## src/rtl/hqm_aw_cdc_toggle_tx_pkg.sv

```systemverilog
// Shared types and constants for the source-side toggle CDC transmitter.
package hqm_aw_cdc_toggle_tx_pkg;

    typedef enum logic [1:0] {
        TX_RESYNC   = 2'd0,
        TX_IDLE     = 2'd1,
        TX_WAIT_ACK = 2'd2
    } hqm_aw_cdc_tx_state_t;

    // Flop stages on the returning ack; the ack-to-ready latency is this plus one.
    localparam int unsigned SYNC_DEPTH = 2;

endpackage

```

## src/rtl/hqm_aw_cdc_toggle_tx_sync.sv

```systemverilog
// Plain multi-flop synchronizer; deliberately not reset so it settles on the live input.
module hqm_aw_sync
    import hqm_aw_cdc_toggle_tx_pkg::*;
#(
    parameter int unsigned WIDTH = 1,
    parameter int unsigned DEPTH = SYNC_DEPTH
) (
    input  logic             clk,
    input  logic [WIDTH-1:0] d,
    output logic [WIDTH-1:0] q
);

    logic [WIDTH-1:0] stage [DEPTH];

    always_ff @(posedge clk) begin
        stage[0] <= d;
        for (int i = 1; i < DEPTH; i++) begin
            stage[i] <= stage[i-1];
        end
    end

    assign q = stage[DEPTH-1];

endmodule

```

## src/rtl/hqm_aw_cdc_toggle_tx.sv

```systemverilog
// Source end of a 2-phase req/ack bundled-data CDC channel: one word in flight,
// data held on flops until the synchronized ack toggle matches the request.
module hqm_aw_cdc_toggle_tx
    import hqm_aw_cdc_toggle_tx_pkg::*;
#(
    parameter int unsigned WIDTH    = 32,
    parameter int unsigned TO_WIDTH = 12
) (
    input  logic             clk,
    input  logic             rst,
    input  logic             in_valid,
    input  logic [WIDTH-1:0] in_data,
    output logic             in_ready,
    output logic             req_out,
    output logic [WIDTH-1:0] data_out,
    input  logic             ack_in,
    output logic             busy,
    output logic             to_err,
    input  logic             to_err_clr
);

    localparam logic [TO_WIDTH-1:0] TO_MAX = '1;

    hqm_aw_cdc_tx_state_t state, next_state;
    logic                 ack_sync;
    logic                 ack_match;
    logic                 accept;
    logic                 waiting;
    logic                 to_err_set;
    logic [TO_WIDTH-1:0]  to_cnt, to_cnt_nxt;

    hqm_aw_sync #(
        .WIDTH (1),
        .DEPTH (SYNC_DEPTH)
    ) u_ack_sync (
        .clk (clk),
        .d   (ack_in),
        .q   (ack_sync)
    );

    assign ack_match = (ack_sync == req_out);

    // After reset the far end may still show a stale ack, so RESYNC waits for it to agree with req_out.
    always_comb begin
        next_state = state;
        accept     = 1'b0;
        waiting    = 1'b0;
        to_cnt_nxt = to_cnt;
        to_err_set = 1'b0;
        case (state)
            TX_RESYNC: begin
                waiting = 1'b1;
                if (ack_match) next_state = TX_IDLE;
            end
            TX_IDLE: begin
                if (in_valid && in_ready) begin
                    accept     = 1'b1;
                    next_state = TX_WAIT_ACK;
                end
            end
            TX_WAIT_ACK: begin
                waiting = 1'b1;
                if (ack_match) next_state = TX_IDLE;
            end
            default: next_state = TX_RESYNC;
        endcase

        if (accept || (waiting && next_state == TX_IDLE)) begin
            to_cnt_nxt = '0;
        end else if (waiting && to_cnt != TO_MAX) begin
            to_cnt_nxt = to_cnt + TO_WIDTH'(1);
        end
        to_err_set = waiting && (next_state != TX_IDLE) && (to_cnt_nxt == TO_MAX);
    end

    always_ff @(posedge clk or posedge rst) begin
        if (rst) begin
            state    <= TX_RESYNC;
            req_out  <= 1'b0;
            data_out <= '0;
            in_ready <= 1'b0;
            busy     <= 1'b1;
            to_cnt   <= '0;
            to_err   <= 1'b0;
        end else begin
            state    <= next_state;
            in_ready <= (next_state == TX_IDLE);
            busy     <= (next_state != TX_IDLE);
            to_cnt   <= to_cnt_nxt;
            if (accept) begin
                data_out <= in_data;
                req_out  <= ~req_out;
            end
            if (to_err_set) begin
                to_err <= 1'b1;
            end else if (to_err_clr) begin
                to_err <= 1'b0;
            end
        end
    end

    a_data_stable: assert property (@(posedge clk) disable iff (rst)
        (state == TX_WAIT_ACK) |=> $stable(data_out))
        else $error("data_out changed while waiting for ack");

    // An ack toggle with no request outstanding is a far-end protocol error; the FSM ignores it.
    a_no_stray_ack: assert property (@(posedge clk) disable iff (rst)
        (state == TX_IDLE) |-> (ack_sync == req_out))
        else $warning("stray ack toggle while idle");

endmodule
```

## config.mk

```make
export PLATFORM = ihp-sg13g2
export DESIGN_NAME = hqm_aw_cdc_toggle_tx
export DESIGN_NICKNAME = d
export VERILOG_FILES = /design/src/rtl/hqm_aw_cdc_toggle_tx_pkg.sv /design/src/rtl/hqm_aw_cdc_toggle_tx_sync.sv /design/src/rtl/hqm_aw_cdc_toggle_tx.sv
export SDC_FILE = /design/constraint.sdc
export NUM_CORES = 1
export LEC_CHECK = 0
export BUFFER_PORTS_ARGS = -buffer_cell sg13g2_buf_2
export CORE_MARGIN = 22
export CORE_UTILIZATION = 40
export CTS_CLUSTER_DIAMETER = 120
export DETAILED_ROUTE_END_ITERATION = 7
export HOLD_SLACK_MARGIN = 0.03
export PLACE_DENSITY = 0.75
export SYNTH_ARGS = -nofsm -noshare
export SYNTH_HDL_FRONTEND = slang
export SYNTH_SLANG_ARGS = --single-unit
export TNS_END_PERCENT = 50
```

## constraint.sdc

```tcl
create_clock -name clk -period 2.6 [get_ports clk]
set_clock_uncertainty 0.05 [all_clocks]
set_input_delay 0.13 -clock clk [delete_from_list [all_inputs] [get_ports clk]]
set_output_delay 0.13 -clock clk [all_outputs]
set_load 0.01 [all_outputs]
```

After elaboration in Yosys (flattened, before gate mapping)

Memories as Yosys holds them, arrays and structs flattened.
Index checks and enable logic that the tools add are counted.
W data, S select, Z words.

Flip-flop bits (word level): 50
Memory bits (writable): 2
Input bits: 37
Output and inout port bits: 36
Word-level logic and storage cells: 36
Memories: 1

Memory list:

| name             | depth | width | rd ports | clocked after Yosys merged registers in | wr ports | line                            | source |
|---|---|---|---|---|---|---|---|
| u_ack_sync.stage | 2     | 1     | 2        | 0                                       | 2        | hqm_aw_cdc_toggle_tx_sync.sv:13 | `logic [WIDTH-1:0] stage [DEPTH];` |

Add/subtract/negate cells: 1
Equality and inequality tests: 7
Multiplexer cells: 10
Bitwise gates (word level): 1
Reductions and logical operators: 9

Operator list:

| cell                    | number |
|---|---|
| $mux W12                | 2 |
| $add A12 B1 Y12 const B | 1 |
| $eq A12 B12 Y1 const B  | 1 |
| $ne A12 B12 Y1 const B  | 1 |
| $logic_and A1 B1 Y1     | 5 |
| $mux W1                 | 5 |
| $eq A2 B1 Y1 const B    | 2 |
| $mux W2                 | 2 |
| $pmux W2 S2             | 1 |
| $eq A2 B2 Y1 const B    | 1 |
| $logic_not A2 Y1        | 1 |
| $ne A2 B1 Y1 const B    | 1 |
| $reduce_bool A2 Y1      | 1 |
| $reduce_or A2 Y1        | 1 |
| $eq A1 B1 Y1            | 1 |
| $logic_or A1 B1 Y1      | 1 |
| $not A1 Y1              | 1 |

Logic depth before layout (Yosys ltp)

Gate-level depths: netlist (run 1).

Word-level depth: 10
Mapped depth: 7
Depth with buffers taken out: 6

Cells and area by module

Synthesis (run 1) repeated with hierarchy kept, for this count alone.

Cell total of the unflattened synthesis: 159
Area, all modules: 3,857.4 um^2

By module, submodules not included:

| module               | times used | cells an instance | area each (um^2) | sequential area each (um^2) |
|---|---|---|---|---|
| hqm_aw_cdc_toggle_tx | 1          | 156               | 3,752.2          | 2,400.5 |
| hqm_aw_sync          | 1          | 3                 | 105.2            | 98.0 |

Worst setup path after synthesis (run 1)

OpenSTA, ideal clock, no wires.

Path kind: register to register
Start point: register to_cnt[3]
End point: register to_err
Arrival time: 0.989 ns
Required time: 2.423 ns
Setup slack: 1.434 ns
Cell stages (with the launch flop): 7
Clock period less this slack: 1.166 ns
Path through: dfrbpq_1 -> nand3_1 -> nor4_2 -> nor4_1 -> xnor2_1 -> nand2b_1 -> o21ai_1

Longest elaborated chain between the ends: 7
Elaborated cells between the ends (all ways): 9
Classes of those cells: 1 x add/sub; 2 x eq/ne; 3 x mux; 3 x reduce/logical

Ends and longest elaborated chain:

| what                                                                    | line                       | source |
|---|---|---|
| from (decl)                                                             | hqm_aw_cdc_toggle_tx.sv:30 | `logic [TO_WIDTH-1:0] to_cnt, to_cnt_nxt;` |
| from (signal assigned)                                                  | hqm_aw_cdc_toggle_tx.sv:89 | `to_cnt <= to_cnt_nxt;` |
| parallel branches: the longest is 2 deep, another holds $add A12 B1 Y12 | --                         |  |
| $mux W12 *                                                              | hqm_aw_cdc_toggle_tx.sv:70 | `end else if (waiting && to_cnt != TO_MAX) begin` |
| $mux W12 *                                                              | hqm_aw_cdc_toggle_tx.sv:68 | `if (accept \|\| (waiting && next_state == TX_IDLE)) begin` |
| $eq A12 B12 Y1 *                                                        | hqm_aw_cdc_toggle_tx.sv:73 | `to_err_set = waiting && (next_state != TX_IDLE) && (to_cnt_nxt == TO_MAX);` |
| $logic_and A1 B1 Y1 *                                                   | hqm_aw_cdc_toggle_tx.sv:73 |  |
| $mux W1 or $reduce_bool A2 Y1 (tied branches)                           | --                         |  |
| to (signal assigned)                                                    | hqm_aw_cdc_toggle_tx.sv:84 | `to_err <= 1'b0;` |
| to (signal assigned)                                                    | hqm_aw_cdc_toggle_tx.sv:95 | `to_err <= 1'b1;` |
| to (signal assigned)                                                    | hqm_aw_cdc_toggle_tx.sv:97 | `to_err <= 1'b0;` |
| to (decl)                                                               | hqm_aw_cdc_toggle_tx.sv:18 | `output logic to_err,` |

Every way passes the cells marked *.
A chain may end at the register's enable or synchronous reset.

Worst setup path in the final report (run 1)

Start point: input port in_valid
End point: register data_out[10]

Longest elaborated chain between the ends: 3

Ends and longest elaborated chain:

| what                 | line                       | source |
|---|---|---|
| from (decl)          | hqm_aw_cdc_toggle_tx.sv:11 | `input logic in_valid,` |
| $logic_and A1 B1 Y1  | hqm_aw_cdc_toggle_tx.sv:56 | `if (in_valid && in_ready) begin` |
| $mux W1              | hqm_aw_cdc_toggle_tx.sv:56 |  |
| $mux W1              | hqm_aw_cdc_toggle_tx.sv:50 | `case (state)` |
| to (signal assigned) | hqm_aw_cdc_toggle_tx.sv:91 | `data_out <= in_data;` |
| to (decl)            | hqm_aw_cdc_toggle_tx.sv:15 | `output logic [WIDTH-1:0] data_out,` |

No other way between the ends.

==> results by group, run 1 <==
Synth
  – Distinct cells, synth: 21
  – Most repeated cell in the gate-level netlist after synthesis: dfrbpq_1
  – Main synth FF type: dfrbpq_1
  – Flip-flop and latch count after synthesis: 51
  – Netlist area before placement: 3785 um^2
  – Warning count from the yosys run: 1
  – Leading area contributor after synthesis: dfrbpq_1
  – Leading post-synthesis cells by cell area: dfrbpq_1, mux2_1, xor2_1
  – Gate Count Post-Synth: 157
  – Mean post-synth cell area: 24.11 um^2
  – Most frequent cells after synthesis: dfrbpq_1, mux2_1, nor2_1, nand2_1, xor2_1
  – Portion of the post-synthesis area used by sequential elements: 66.01%
  – Top-area cell type share of the netlist area: between 60% and 70%

Placement
  – Port buffer count: 72
  – Placement Setup Slack: 1.203 ns
  – Final GP Congestion: about 0.55
  – Placed wire-length estimate after detailed placement: approximately 5300 um

Setup path
  – Worst endpoint data arrival time: 1.56 ns
  – CP required: 2.66 ns
  – Endpoint kind of the worst setup timing path: register
  – Critical Path Max Stage Delay: 0.36 ns
  – CP max-delay cell: dlygate4sd3_1
  – Setup CP Type: in -> reg
  – Dominant cell type by count on the critical path: buf_1
  – Bufs and invs on worst path: 5
  – Startpoint class of the critical path: input pin
  – Worst path top cell family by delay: buffers and inverters
  – Critical Path, Cell by Cell: dlygate4sd3_1 -> buf_2 -> nand3b_1 -> buf_1 -> buf_1 -> buf_1 -> mux2_1
  – Maximum net fanout on the critical path: 8

Timing
  – Max Fclk: around 670 MHz
  – Max-fanout violation count: 0
  – Post-route worst setup slack: 1.107 ns
  – Setup violators final: 0
  – Setup TNS: 0 ns
  – Number of pins exceeding their max-slew limit in the final report: 0
  – Slew headroom: 87.33%
  – Worst-Margin Slew: 0.3176 ns
  – RSZ-0062 raised after global routing: no
  – Share of the clock period used by the worst path: 57.43%
  – Final critical-path required period: 1.493 ns
  – Final Hold Fails: 0

Routing
  – Metal3 routed wirelength: approximately 3100 um
  – Routed wire length per instance: between 20 and 30 um
  – Avg Vias per Cell: 5.119
  – Antenna Violating Nets Remaining: 0
  – Initial DRC Count: 33
  – Wire length reported by the detailed router: approximately 7300 um
  – DRC errors left: 0
  – Metal4 wire len: a little under 40 um
  – Detailed-routing iteration count for the pre-antenna-repair pass: 4
  – Wire length the detailed router placed on Metal2: 4168 um
  – Total via count after detailed routing: 1464

Power
  – Part of the total power dissipated in combinational logic: 27.1%
  – Sw Pwr: approximately 0.00057 W
  – Design internal power: 0.002008 W
  – Power share of the clock group: between 10 and 15%
  – Power Dens Cells: 494.9 nW/um^2
  – Peak VDD IR: 3288 uV
  – Static Leak: around 290 nW
  – Total chip power: around 0.0026 W
  – Sw frac: 22.09%
  – Part of the total power dissipated in sequential elements: 61.3%

Clock network
  – Root buffer cell: buf_4
  – Post-CTS repair timing setup buffer count: 0
  – Number of H-tree branching levels: 3
  – Clock sink count: between 50 and 60
  – Clock tree from TritonCTS: built
  – Number of CTS-inserted buffers: 9
  – Clock latency on the worst-skew pair: between 0.2 and 0.25 ns
  – Bufs on Longest Clock Path: 2
  – Clk slew on worst S/H paths: 0.05 ns

Cells and area
  – Share of post-route cells with drive strength above 1: between 20% and 30%
  – Footprint of the flip-flops and latches: 2498 um^2
  – Combined area of the multi-input logic cells: 1221 um^2
  – Number of antenna cells inserted: 0
  – Number of fill cells in the layout: ~460
  – Area growth from synthesis to layout: 37.58%
  – Final nets: 320

Global route
  – Number of global-route vias before repair: 1614
  – GR Util All Layers: under 10%
  – Antenna violations before repair: 0
  – First-pass GRT wire length: ~11000 um
  – Overflow left after global routing: 0
  – Pin count of the biggest net entering global routing: 9

Die
  – Total Die Area: 19960 um^2
  – Core footprint: 9163 um^2
  – Die H: approximately 140 um
  – Core Rows: 25
  – Well-tap cell count: 0
  – Number of top-level design ports: 73
  – Initial Utilization: between 40% and 50%
  – Horizontal extent of the die: 141.3 um

Worst hold path
  – Type of the worst min-delay path: in -> reg

Status
  – Outcome: complete, no violations

Run
  – Max-cap violations: 0
==> state kept, by name (all words and copies together), names as in the netlist <==
signal / cells
u_ack_sync.stage: 2
to_err: 1
busy: 1
to_cnt: 12
req_out: 1
state: 2
data_out: 32
==> worst reg2reg max path: stages (launching register included) <==
cell and delay, ns:
dfrbpq_1 0.19, nand3b_1 0.10, buf_1 0.23, buf_1 0.24, buf_1 0.25, mux2_1 0.22
==> stage by stage <==
step | area (um^2) | utilization, % | instances | hold slack, ns
after detailed placement | 4511 | 49.23 | 239 | 0.1359
after global placement | 4511 | 49.23 | 239 | 0.1346
final | 5207 | 56.83 | 286 | 0.04475
after CTS | 4881 | 53.27 | 266 | 0.03057
after floorplan | 3792 | - | 158 | 0.1122
after global routing | 5207 | 56.83 | 286 | 0.03010
==> cell usage in the layout, fill, tap and decap left out, types with 2 or more instances in the layout <==
cell	count
buf_2	72
dfrbpq_1	51
dlygate4sd3_1	33
mux2_1	32
buf_1	14
nor2_1	13
inv_1	9
buf_4	9
nand2_1	8
xor2_1	7
nand2b_1	6
xnor2_1	5
nand3_1	5
o21ai_1	3
nand4_1	3
nor2b_1	3
nor4_1	3
nor3_1	3
tiehi	2
==> power groups by stage <==
stage,combinational [W],sequential [W],clock (W)
2_1_floorplan,0.000324,0.00163,0
3_3_place_gp,0.000667,0.00159,0
3_5_place_dp,0.000681,0.00159,0
4_1_cts,0.000693,0.00158,0.000310
5_1_grt,0.000762,0.00160,0.000334
6_report,0.000699,0.00158,0.000299
==> cell type report <==
type	count	area share [%]
flip-flops and latches	51	47.98
repair buffers	119	24.84
multi-input cells	96	23.45
clock buffers	9	2.509
clock inverters	5	0.5226
inverters	4	0.4181
tie cells	2	0.2787
==> final timing paths <==
check,end,slack [ns],cells past startpoint,from
min in group asynchronous,data_out[8],0.25,3,rst
worst max-delay path,data_out[10],1.11,7,in_valid
worst min-delay path,to_err,0.04,3,to_err_clr
max in group asynchronous,to_err,1.70,5,rst
worst max register to register,data_out[10],1.22,5,state[1]
worst min register to register,u_ack_sync.stage[0][1],0.15,0,u_ack_sync.stage[0][0]
==> kinds of logic (layout without fill, tap and decap cells) <==
| family | Yosys count | count (layout) | synth area share [%] |
|---|---|---|---|
| DFF | 51 | 51 | 66.01 |
| other | 1 | 2 | 0.1918 |
| AOI/OAI and AO/OA | 5 | 5 | 1.342 |
| xor gates and xnor gates | 12 | 12 | 4.602 |
| muxes | 32 | 32 | 15.34 |
| and+or+nand+nor | 47 | 47 | 10.98 |
| buffers and inverters | 9 | 137 | 1.534 |
==> routing by layer <==
layer	GRT usage (%)	vias to the layer above	part of all wire, %
Metal1	-	830	-
Metal2	12.01	625	57
Metal3	8.146	7	43
Metal4	0	2	0.53
Metal5	0	-	0.041
==> timing repair <==
item,in CTS,in global routing
hold buffers,13,20
gates resized for setup,0,0
hold endpoints to repair,14,20
setup endpoints to repair,0,0
No activity file was read; power rests on OpenSTA's default activity.
==> run 2, diff against run 1 <==
--- a/config.mk
+++ b/config.mk
@@ -5,6 +5,7 @@
 export SDC_FILE = /design/constraint.sdc
 export NUM_CORES = 1
 export LEC_CHECK = 0
+export ABC_AREA = 1
 export BUFFER_PORTS_ARGS = -buffer_cell sg13g2_buf_2
 export CORE_MARGIN = 22
 export CORE_UTILIZATION = 40
==> constraint.sdc (replaced) <==
create_clock -name clk -period 1.5 [get_ports clk]
set_clock_uncertainty 0.05 [all_clocks]
set_input_delay 0.075 -clock clk [delete_from_list [all_inputs] [get_ports clk]]
set_output_delay 0.075 -clock clk [all_outputs]
set_load 0.01 [all_outputs]
==> run 2 against run 1 <==
  * Cell count up 12%
  * Synthesized cell count up 10%
  * Sequential power up 73%
  * Setup slack worse by 1.1 ns
  * Die area up 0.43%
  * Synthesized area up 0.62%
  * First-iteration DRC count up 70%
  * Critical path depth up 6
  * Power up 73%
  * Non-clock buffer count up 18
  * Flip-flop and latch count unchanged
  * Critical endpoint is now to_err
  * Highest routed layer is now Metal4
==> results by group, run 2 <==
Global route
  – Overflow left after global routing: 0
  – Number of global-route vias before repair: 1728
  – Antenna violations before repair: 0
  – GR Util All Layers: 5.444%
  – Pin count of the biggest net entering global routing: 9
  – First-pass GRT wire length: 11740 um

Synth
  – Main synth FF type: dfrbpq_1
  – Top-area cell type share of the netlist area: about two thirds
  – Most frequent cells after synthesis: dfrbpq_1, mux2_1, inv_1, nand2_1, nor2_1
  – Netlist area before placement: 3808 um^2
  – Leading post-synthesis cells by cell area: dfrbpq_1, mux2_1, nand2_1
  – Gate Count Post-Synth: about 170
  – Distinct cells, synth: 22
  – Warning count from the yosys run: 1
  – Portion of the post-synthesis area used by sequential elements: 65.60%
  – Mean post-synth cell area: 22.01 um^2
  – Leading area contributor after synthesis: dfrbpq_1
  – Most repeated cell in the gate-level netlist after synthesis: dfrbpq_1
  – Flip-flop and latch count after synthesis: 51

Placement
  – Final GP Congestion: 0.5536
  – Port buffer count: 72
  – Placed wire-length estimate after detailed placement: 5564 um

Timing
  – Max-fanout violation count: 0
  – Share of the clock period used by the worst path: between 90% and 100%
  – Max Fclk: 675.2 MHz
  – Number of pins exceeding their max-slew limit in the final report: 0
  – Final critical-path required period: 1.481 ns
  – Setup violators final: 0
  – Final Hold Fails: 0
  – Slew headroom: 90.59%
  – Worst-Margin Slew: 0.2358 ns
  – RSZ-0062 raised after global routing: yes

Clock network
  – Root buffer cell: buf_4
  – Number of H-tree branching levels: 3
  – Clock latency on the worst-skew pair: 0.23 ns
  – Clock tree from TritonCTS: built
  – Clk slew on worst S/H paths: 0.05 ns
  – Number of CTS-inserted buffers: 9
  – Bufs on Longest Clock Path: 2
  – Clock sink count: 51

Setup path
  – Maximum net fanout on the critical path: 4
  – Worst r2r path cells: 13
  – CP required: 1.57 ns
  – Worst endpoint data arrival time: 1.55 ns
  – Reg-to-Reg End: to_err
  – Startpoint class of the critical path: register
  – Launch point of the worst reg-to-reg path: to_cnt[6]
  – Setup CP Type: reg -> reg
  – Endpoint kind of the worst setup timing path: register
  – Worst setup path start: to_cnt[6]
  – Reg-to-reg slack, setup: between 0.015 and 0.02 ns

Cells and area
  – Number of flip-flops under the largest register name: 32
  – Register with the highest flop count: data_out
  – Commonest cells after routing, fill and taps aside: buf_2, dfrbpq_1, dlygate4sd3_1
  – Commonest non-fill, non-tap cell in the layout: buf_2
  – Share of post-route cells with drive strength above 1: between 30% and 40%
  – Area growth from synthesis to layout: 42.40%
  – Top Registers: data_out (32), to_cnt (12)
  – Post-layout utilization of the core: between 50% and 60%
  – Final nets: 355
  – Number of antenna cells inserted: 0

Die
  – Die H: between 100 and 150 um
  – Core Rows: 25
  – Number of top-level design ports: between 70 and 80
  – Core footprint: between 9000 and 10000 um^2
  – Well-tap cell count: 0
  – Total Die Area: between 20000 and 25000 um^2
  – Initial Utilization: 41.36%
  – Horizontal extent of the die: 141.6 um

Status
  – Outcome: complete, no violations

Power
  – Static Leak: 282.0 nW
  – Power Dens Cells: 824.0 nW/um^2
  – Total chip power: 0.004469 W
  – Peak VDD IR: 10080 uV

Routing
  – Antenna Violating Nets Remaining: 0
  – Wire length reported by the detailed router: around 7700 um
  – Routed wire length per instance: ~24 um
  – Detailed-routing iteration count for the pre-antenna-repair pass: 4
  – Initial DRC Count: 56
  – Total via count after detailed routing: 1633
  – Avg Vias per Cell: between 5 and 6
  – DRC errors left: 0

Worst hold path
  – Startpoint of the worst hold path: u_ack_sync.stage[0][0]
  – Worst min-delay path endpoint: u_ack_sync.stage[0][1]
  – Type of the worst min-delay path: reg -> reg
  – Depth of the worst hold-timing path: 0

Run
  – Max-cap violations: 0
## run 2: cell types whose count changed in the layout (fill, tap and decap cells not counted), moves of 3 or more
cell           previous run  this run
xnor2_1                   5         1
inv_1                     9        21
buf_1                    14        28
dfrbpq_1                 51        45
nor2_2                    0         5
xor2_1                    7         1
dfrbpq_2                  0         6
dlygate4sd3_1            33        36
nand2_1                   8        13
nor4_1                    3         0
nand2_2                   0         6
## run 2: kinds of logic after synthesis
logic type      count (synthesis)  synth area share [%]
compound gates                  7                 1.667
xor+xnor                        2                0.7623
buf+inv                        22                 3.430
flops                          51                 65.60
mux                            32                 15.25
other cells                     1                0.1906
simple gates                   58                 13.10
## run 2: worst max path at each step
stage	end	slack, ns	cells after the start
2_1_floorplan	to_err	0.15	14
3_3_place_gp	to_err	0.05	12
3_5_place_dp	to_err	0.004	12
4_1_cts	to_err	0.0004	12
5_1_grt	to_err	-0.11	13
6_report	to_err	0.02	13
## run 2: power breakdown
| group | internal [W] | switching, W | total, W |
|---|---|---|---|
| registers | 0.00255 | 0.000176 | 0.00273 |
| logic | 0.000694 | 0.000529 | 0.00122 |
| clock network | 0.000231 | 0.000286 | 0.000517 |
| total | 0.00348 | 0.000990 | 0.00447 |
## run 2: stage by stage
step | setup WS [ns] | hold WS, ns | setup TNS [ns] | std cells | instance area, um^2
global route | -0.1093 | 0.1582 | -0.1916 | 321 | 5423
CTS | 0.0003909 | 0.1453 | 0 | 309 | 5309
floorplan | 0.1541 | 0.05723 | 0 | 174 | 3816
detailed placement | 0.003868 | 0.1187 | 0 | 258 | 4556
finish | 0.01906 | 0.1465 | 0 | 321 | 5423
global placement | 0.05323 | 0.1169 | 0 | 258 | 4556
## run 2: layout make-up
class | count | area, um^2
Clock buffer | 9 | 130.6
Clock inverter | 5 | 27.22
Fill cell | 453 | 3785
Inverter | 18 | 101.6
Multi-Input combinational cell | 99 | 1187
Sequential cell | 51 | 2509
Tie cell | 2 | 14.52
Timing Repair Buffer | 137 | 1453
## run 2: timing repair
item / in CTS / in global routing
resized for setup: 0 / 11
pin swaps: 1 / 6
endpoints found under the hold margin: 37 / 0
hold buffers: 36 / 0
endpoints found under the setup margin: 1 / 3
setup buffers: 1 / 12
## run 2: routing by layer
metal	up-vias	wire length (um)	GRT usage, %
Metal1	897	-	-
Metal2	715	4382	14.44
Metal3	21	3187	8.128
Metal4	0	123	0
Metal5	-	0	0
## run 2: critical path, cell delays in order, from the launching register on
cell,delay (ns)
dfrbpq_2,0.20
nand2_2,0.06
nor2_2,0.03
nand3_1,0.06
nand4_1,0.15
nor3_2,0.17
nand2_2,0.12
nor2_2,0.09
nand3_1,0.15
nand2_1,0.08
nand2_2,0.06
nor2_2,0.07
nand2_2,0.05
nand2_2,0.03
==> run 3, diff against run 2 <==
--- a/config.mk
+++ b/config.mk
@@ -6,13 +6,14 @@
 export NUM_CORES = 1
 export LEC_CHECK = 0
 export ABC_AREA = 1
+export ABC_CLOCK_PERIOD_IN_PS = 1500
 export BUFFER_PORTS_ARGS = -buffer_cell sg13g2_buf_2
 export CORE_MARGIN = 22
-export CORE_UTILIZATION = 40
+export CORE_UTILIZATION = 25
 export CTS_CLUSTER_DIAMETER = 120
 export DETAILED_ROUTE_END_ITERATION = 7
 export HOLD_SLACK_MARGIN = 0.03
-export PLACE_DENSITY = 0.75
+export PLACE_DENSITY = 0.54
 export SYNTH_ARGS = -nofsm -noshare
 export SYNTH_HDL_FRONTEND = slang
 export SYNTH_SLANG_ARGS = --single-unit
==> run 3 against run 2 <==
  * The flow now finishes with violations (negative setup slack)
  * Clock power hardly changed
  * Design area rose by 0.33%
  * Combinational power about the same
  * Global-route usage decreased by 1.7 points
  * Critical path type unchanged
  * Critical endpoint unchanged
  * Largest cell class unchanged
  * Highest routed layer is now Metal5
==> results by group, run 3 (synthesized netlist as in run 2, its figures left out) <==
Cells and area
  – Commonest non-fill, non-tap cell in the layout: buf_2
  – Area growth from synthesis to layout: 42.88%
  – Number of antenna cells inserted: 0
  – Commonest cells after routing, fill and taps aside: buf_2, dfrbpq_1, dlygate4sd3_1
  – Finished Layout Cells: 323
  – Register with the highest flop count: data_out
  – Number of flip-flops under the largest register name: 32
  – Final nets: about 360
  – Top Registers: data_out (32), to_cnt (12)
  – Number of fill cells in the layout: 922
  – Share of post-route cells with drive strength above 1: 32.51%

Routing
  – Metal3 routed wirelength: 3336 um
  – Initial DRC Count: 54
  – DRC errors left: 0
  – Wire length the detailed router placed on Metal2: 4209 um
  – Metal4 wire len: 16 um
  – Wire length reported by the detailed router: 7564 um
  – Routed wire length per instance: 23.42 um
  – Total via count after detailed routing: 1587
  – Avg Vias per Cell: 4.913
  – Detailed-routing iteration count for the pre-antenna-repair pass: 4
  – Antenna Violating Nets Remaining: 0

Clock network
  – Bufs on Longest Clock Path: 2
  – Clock latency on the worst-skew pair: 0.23 ns
  – Root buffer cell: buf_4
  – Number of H-tree branching levels: 3
  – Clk slew on worst S/H paths: 0.05 ns
  – Clock sink count: 51
  – Number of CTS-inserted buffers: 9
  – Clock tree from TritonCTS: built

Setup path
  – Setup CP Type: reg -> reg
  – Endpoint kind of the worst setup timing path: register
  – Critical Path Max Stage Delay: around 0.21 ns
  – Bufs and invs on worst path: 1
  – Worst setup path start: to_cnt[2]
  – CP required: between 1.5 and 2 ns
  – CP max-delay cell: nor3_2
  – Critical Path, Cell by Cell: inv_2 -> nor2_2 -> nand3_1 -> nand4_1 -> nor3_2 -> nand2_2 -> nor2_2 -> nand3_1 -> nand2_1 -> nand2_2 -> nor2_2 -> nand2_2 -> nand2_1
  – Maximum net fanout on the critical path: 5
  – Launch point of the worst reg-to-reg path: to_cnt[2]
  – Worst path top cell family by delay: simple AND/OR/NAND/NOR gates
  – Worst endpoint data arrival time: around 1.6 ns
  – Startpoint class of the critical path: register

Power
  – Sw frac: 21.69%
  – Static Leak: 627.7 nW
  – Part of the total power dissipated in sequential elements: 61.0%
  – Part of the total power dissipated in combinational logic: 27.3%
  – Peak VDD IR: 7605 uV
  – Design internal power: about 0.0035 W
  – Sw Pwr: about 0.00096 W
  – Total chip power: about 0.0044 W
  – Power share of the clock group: 11.7%
  – Power Dens Cells: ~800 nW/um^2

Worst hold path
  – Startpoint of the worst hold path: u_ack_sync.stage[0][0]
  – Type of the worst min-delay path: reg -> reg

Timing
  – Final Hold Fails: 0
  – Slew headroom: roughly 91%
  – Post-route worst setup slack: -0.01119 ns
  – Share of the clock period used by the worst path: 100.7%
  – RSZ-0062 raised after global routing: yes
  – Max Fclk: between 600 and 700 MHz
  – Max-fanout violation count: 0
  – Final critical-path required period: 1.511 ns
  – Worst-Margin Slew: 0.2269 ns
  – Number of pins exceeding their max-slew limit in the final report: 0
  – Setup violators final: 1

Die
  – Well-tap cell count: 0
  – Die H: 167.4 um
  – Core Rows: 32
  – Initial Utilization: about a quarter
  – Core footprint: 14860 um^2
  – Number of top-level design ports: between 70 and 80
  – Total Die Area: 28030 um^2
  – Horizontal extent of the die: 167.4 um

Status
  – Outcome: finished with violations
  – Violations in the final reports: negative setup slack

Global route
  – Overflow left after global routing: 0
  – GR Util All Layers: approximately 3.7%
  – Number of global-route vias before repair: 1737
  – Antenna violations before repair: 0
  – First-pass GRT wire length: about 11000 um
  – Pin count of the biggest net entering global routing: 9

Placement
  – Final GP Congestion: 0.5361
  – Placement Setup Slack: 0.02747 ns
  – Placed wire-length estimate after detailed placement: 5709 um
  – Port buffer count: 72
  – Placed Cells incl. Taps: 259

Run
  – Max-cap violations: 0
## run 3: layout make-up
type / instances / area (um^2) / area share [%]
multi-input combinational: 99 / 1187 / 21.81
clock inverter: 5 / 27.22 / 0.5002
timing repair buffer: 139 / 1466 / 26.94
sequential: 51 / 2515 / 46.22
inverter: 18 / 101.6 / 1.867
clock buffer: 9 / 130.6 / 2.401
tie: 2 / 14.52 / 0.2668
## run 3: through the flow
step	utilization (%)	hold slack, ns	setup TNS [ns]	area, um^2
floorplan	-	0.05723	0	3816
global placement	30.69	0.1172	0	4561
detailed placement	30.69	0.1184	0	4561
CTS	35.71	0.1490	0	5307
global route	36.61	0.1599	-0.3176	5441
finish	36.61	0.1486	-0.01119	5441
## run 3: layer usage
layer / part of all wire, % / global-route usage [%]
Metal4: 0.21 / 0
Metal3: 44 / 6.053
Metal5: 0.026 / 0
Metal2: 56 / 9.087
## run 3: power by group through the flow
| stage | registers (W) | logic [W] | clock network (W) |
|---|---|---|---|
| 5_1_grt | 0.00277 | 0.00133 | 0.000588 |
| 4_1_cts | 0.00272 | 0.00123 | 0.000545 |
| 3_5_place_dp | 0.00274 | 0.00118 | 0 |
| 3_3_place_gp | 0.00275 | 0.00117 | 0 |
| 6_report | 0.00271 | 0.00121 | 0.000520 |
| 2_1_floorplan | 0.00281 | 0.000556 | 0 |
## run 3: timing repair
action / 4_1_cts / 5_1_grt
hold buffers: 36 / 0
resized for setup: 0 / 14
endpoints found under the setup margin: 0 / 3
setup buffers: 0 / 14
endpoints found under the hold margin: 37 / 0
## run 3: final timing paths
check                           slack [ns]  cells after the start                     end
worst min register to register        0.15                      0  u_ack_sync.stage[0][1]
worst max register to register       -0.01                     13                  to_err
min in group asynchronous             0.39                      3            data_out[28]
worst min-delay path                  0.15                      0  u_ack_sync.stage[0][1]
max in group asynchronous             0.49                      5                 req_out
worst max-delay path                 -0.01                     13                  to_err
